[src/rtl/prio_encoder_reg.sv]
// Registered N-to-log2(N) priority encoder with valid/ready hold, fixed or round-robin selection.
// Define PRIO_ONEHOT_OUT_EN to add the registered one-hot grant_oh output.

module prio_encoder_reg #(
    parameter int N       = 8,
    parameter int W       = $clog2(N),
    parameter int RR_MODE = 0
) (
    input  logic         clk,
    input  logic         rst_n,
    input  logic [N-1:0] req,
    input  logic         out_ready,
    output logic         out_valid,
    output logic [W-1:0] idx,
`ifdef PRIO_ONEHOT_OUT_EN
    output logic [N-1:0] grant_oh,
`endif
    output logic         any_req
);

    // state | meaning
    // IDLE  | no code held, out_valid=0, waiting for any request
    // HOLD  | idx held stable with out_valid=1 until out_ready accepts it
    typedef enum logic {
        IDLE = 1'b0,
        HOLD = 1'b1
    } state_t;

    state_t       state_q, state_d;
    logic [W-1:0] idx_q, idx_d;
    logic [W-1:0] ptr_q, ptr_d;
    logic         any_req_q;
    logic         accept;

    // Round-robin: highest set bit at or below p wins; otherwise wrap to the highest set bit overall.
    // Fixed priority is the wrap-only case.
    function automatic logic [W-1:0] sel_fn(input logic [N-1:0] r, input logic [W-1:0] p);
        logic [W-1:0] s_all;
        logic [W-1:0] s_lo;
        logic         found_lo;
        s_all    = '0;
        s_lo     = '0;
        found_lo = 1'b0;
        for (int i = 0; i < N; i++) begin
            if (r[i]) begin
                s_all = W'(i);
                if (W'(i) <= p) begin
                    s_lo     = W'(i);
                    found_lo = 1'b1;
                end
            end
        end
        if (RR_MODE != 0 && found_lo) begin
            return s_lo;
        end
        return s_all;
    endfunction

    always_comb begin
        state_d = state_q;
        idx_d   = idx_q;
        ptr_d   = ptr_q;
        accept  = (state_q == HOLD) && out_ready;

        if (accept && (RR_MODE != 0)) begin
            ptr_d = (idx_q == '0) ? W'(N - 1) : idx_q - 1'b1;
        end

        case (state_q)
            IDLE: begin
                if (|req) begin
                    idx_d   = sel_fn(req, ptr_q);
                    state_d = HOLD;
                end
            end
            HOLD: begin
                if (accept) begin
                    if (|req) begin
                        idx_d = sel_fn(req, ptr_d);
                    end else begin
                        state_d = IDLE;
                    end
                end
            end
            default: begin
                state_d = IDLE;
            end
        endcase
    end

    always_ff @(posedge clk) begin
        if (!rst_n) begin
            state_q   <= IDLE;
            idx_q     <= '0;
            ptr_q     <= W'(N - 1);
            any_req_q <= 1'b0;
        end else begin
            state_q   <= state_d;
            idx_q     <= idx_d;
            ptr_q     <= ptr_d;
            any_req_q <= |req;
        end
    end

`ifdef PRIO_ONEHOT_OUT_EN
    logic [N-1:0] grant_oh_q;

    always_ff @(posedge clk) begin
        if (!rst_n) begin
            grant_oh_q <= '0;
        end else if (state_d == HOLD) begin
            grant_oh_q <= {{(N-1){1'b0}}, 1'b1} << idx_d;
        end else begin
            grant_oh_q <= '0;
        end
    end

    assign grant_oh = grant_oh_q;
`endif

    assign out_valid = (state_q == HOLD);
    assign idx       = idx_q;
    assign any_req   = any_req_q;

endmodule

[config.mk]
export PLATFORM = ihp-sg13g2
export DESIGN_NAME = prio_encoder_reg
export DESIGN_NICKNAME = d
export VERILOG_FILES = /design/src/rtl/prio_encoder_reg.sv
export SDC_FILE = /design/constraint.sdc
export NUM_CORES = 1
export LEC_CHECK = 0
export BUFFER_PORTS_ARGS = -buffer_cell sg13g2_buf_2
export CORE_AREA = 18 18 81 84
export DETAILED_ROUTE_END_ITERATION = 8
export DIE_AREA = 0 0 99 102
export SLEW_MARGIN = 10
export SYNTH_ARGS = -nofsm -noshare
export SYNTH_HDL_FRONTEND = slang
export SYNTH_SLANG_ARGS = --single-unit
[constraint.sdc]
create_clock -name clk -period 0.8 [get_ports clk]
set_input_delay 0.04 -clock clk [delete_from_list [all_inputs] [get_ports clk]]
set_output_delay 0.04 -clock clk [all_outputs]
set_load 0.01 [all_outputs]
==> results.json <==
{
  "outcome": "finished, final reports clean",
  "critical_path.startpoint_type": "register",
  "pin_count": 16,
  "worstMarginPinSlew_ns": 0.206,
  "syn_inst": 31,
  "max_slew_margin": 0.918,
  "grt_max_degree": 6,
  "ir_worst_vdd_v": 0.00173,
  "drv_slew": 0,
  "maxCapViolCount": 0,
  "ant_nets": 0,
  "yosys.area.top_type": "dfrbpq_1",
  "drc": 0,
  "num_rows": 17,
  "wl_per_cell_um": 21.5,
  "tritoncts": "done",
  "finalHoldViolCount": 0,
  "ys_warn_count": 1,
  "nWellTaps": 0,
  "wl_um": 1160,
  "grt_util_all_layers": 0.0175,
  "final.min_clock_period_ns": 0.703,
  "insertedDiodeCount": 0,
  "cellPowerDensity_mw_per_mm2": 809,
  "syn_to_final_growth_pct": 40.4,
  "critical_path_peak_fanout": 4,
  "synth_common_cells": "o21ai_1 (6), dfrbpq_1 (5), nor2_1 (3), nor2b_1 (3)",
  "cp.depth": 4,
  "top_layer": "Metal4",
  "gp_congestion": 0.519,
  "syn_avg_cell_area_um2": 16.1,
  "yosysMostFrequentCell": "o21ai_1",
  "clk_pin_slew_worst_paths_ns": 0.04,
  "crit_chain": "nor2b_2 > a21oi_2 > or2_1 > and3_1",
  "drv_fanout": 0,
  "die_y_um": 102,
  "ys_seq_area_frac": 0.491,
  "die_area_mm2": 0.0101,
  "critical_path_class": "register to register",
  "critPathRequiredTime_ns": 0.83,
  "finClkSkew_ns": 0.000225,
  "grt_pass1_wl_um": 1790,
  "crit_arrival_ns": 0.73,
  "crit_path_end_kind": "register",
  "r2r_start": "out_valid",
  "p_leak_nw": 207,
  "setup_viol_count_final": 0,
  "ys_types": 14,
  "place.port_buffers": 15,
  "max_freq_mhz": 1420,
  "fin_nets": 66,
  "hold-path-endpoint": "out_valid",
  "drive_gt1_frac": 0.407,
  "viasPerCell": 5.13,
  "final_util": 0.175,
  "drt_first_pass_iters": 4,
  "yosys_most_used_dff": "dfrbpq_1",
  "core_mm2": 0.00401,
  "start_util": 0.124,
  "clock_sinks": 5,
  "rsz0062_at_grt": "false",
  "yosys-top-cells-area": "dfrbpq_1 (49%), o21ai_1 (11%), nor4_2 (8.7%), nor2b_1 (5.5%), nor2_1 (4.4%)",
  "fillerInstances": 306,
  "netlist_area_um2": 499,
  "clockBufferDepth": 2,
  "antenna_found_initial": 0,
  "cts_buffers": 3,
  "clk_latency_ns": 0.14,
  "cp_slowest_cell": "dfrbpq_1",
  "whs_path_depth": 3,
  "r2r_end": "idx[1]",
  "regArea_um2": 245,
  "wl_metal2_um": 477,
  "ys_ff_latch": 5,
  "die_w_um": 99,
  "dr_wl_metal4_um": 9,
  "r2r_cells": 4,
  "num_vias": 277,
  "path_buf_inv": 0,
  "r2r_setup_slack_ns": 0.1,
  "slowest_delay_ns": 0.18,
  "multi_input_area_um2": 240,
  "post-route-period-util": 0.878,
  "grt-ovfl-total": 0,
  "tns_ns": 0,
  "hold_start": "rst_n",
  "critPathTopFamily": "simple AND/OR/NAND/NOR gates",
  "drtIter0Drc": 14,
  "min-delay-path-class": "input pin to register",
  "htreeDepth": 1,
  "cts_hold_buffers": 0,
  "grt_pass1_vias": 290,
  "dr_wl_metal3_um": 676,
  "yosysTopAreaCellShare": 0.491,
  "root_buffer": "buf_2"
}
==> cells by family (layout without fill, tap and decap cells) <==
logic type	count (synthesis)	after routing	synth area share
and+or+nand+nor	15	15	0.316
AOI/OAI and AO/OA	8	8	0.156
DFF	5	5	0.491
buffers and inverters	2	21	0.0218
other	1	5	0.0145
==> final cells by class <==
cell class,count,share of cell area
clock buffer,3,0.0389
clock inverter,1,0.00777
inverter,2,0.0155
multi-input combinational,23,0.342
sequential,5,0.350
tie,5,0.0518
timing repair buffer,15,0.194
==> report_power, final <==
part / total (W) / switching [W] / internal [W]
Combinational: 0.0000719 / 0.0000357 / 0.0000362
Sequential: 0.000356 / 0.00000516 / 0.000351
Clock: 0.000138 / 0.0000607 / 0.0000772
==> through the flow <==
stage               instances  instance area (um^2)  total power, W  setup slack [ns]  hold slack, ns
finish                     54                   700        0.000566            0.0974          0.0774
global route               54                   700        0.000598            0.0456          0.0766
floorplan                  35                   528        0.000388            0.0698           0.125
global placement           50                   664        0.000429            0.0397           0.221
detailed placement         50                   664        0.000431            0.0130           0.226
CTS                        54                   697        0.000573            0.0182          0.0722
==> flip-flops by register name, indices dropped and copies added, names as in the netlist <==
register,cells
out_valid,1
idx,3
any_req,1
==> worst max-delay path by stage <==
stage / end / slack [ns] / startpoint
finish: idx[1] / 0.1 / out_valid
global route: idx[1] / 0.05 / out_valid
CTS: idx[1] / 0.02 / out_valid
global placement: idx[1] / 0.04 / req[6]
detailed placement: idx[1] / 0.01 / req[6]
floorplan: idx[1] / 0.07 / out_valid
==> worst register-to-register path, stage by stage (launching register included) <==
cell      delay (ns)
dfrbpq_1        0.18
nor2b_2         0.15
a21oi_2         0.07
or2_1           0.12
and3_1          0.07
==> layer usage <==
| metal | global-route usage | up-vias |
|---|---|---|
| Metal5 | 0 | - |
| Metal2 | 0.0310 | 123 |
| Metal4 | 0 | 0 |
| Metal1 | - | 150 |
| Metal3 | 0.0379 | 4 |
==> cells in the final DEF (no fill, tap or decap), types with 2 or more instances in the layout <==
cell type	n
dfrbpq_1	5
inv_1	3
buf_2	18
nor2b_1	2
o21ai_1	6
tiehi	5
nor2_1	3
nand3_1	2
and2_1	2
nor4_2	2
==> what timing repair did <==
| action | in CTS | in global routing |
|---|---|---|
| gates resized for setup | 0 | 1 |
| setup buffers | 0 | 0 |
| endpoints found under the hold margin | 0 | 0 |
| endpoints found under the setup margin | 0 | 2 |
No activity file was read; power rests on OpenSTA's default activity.
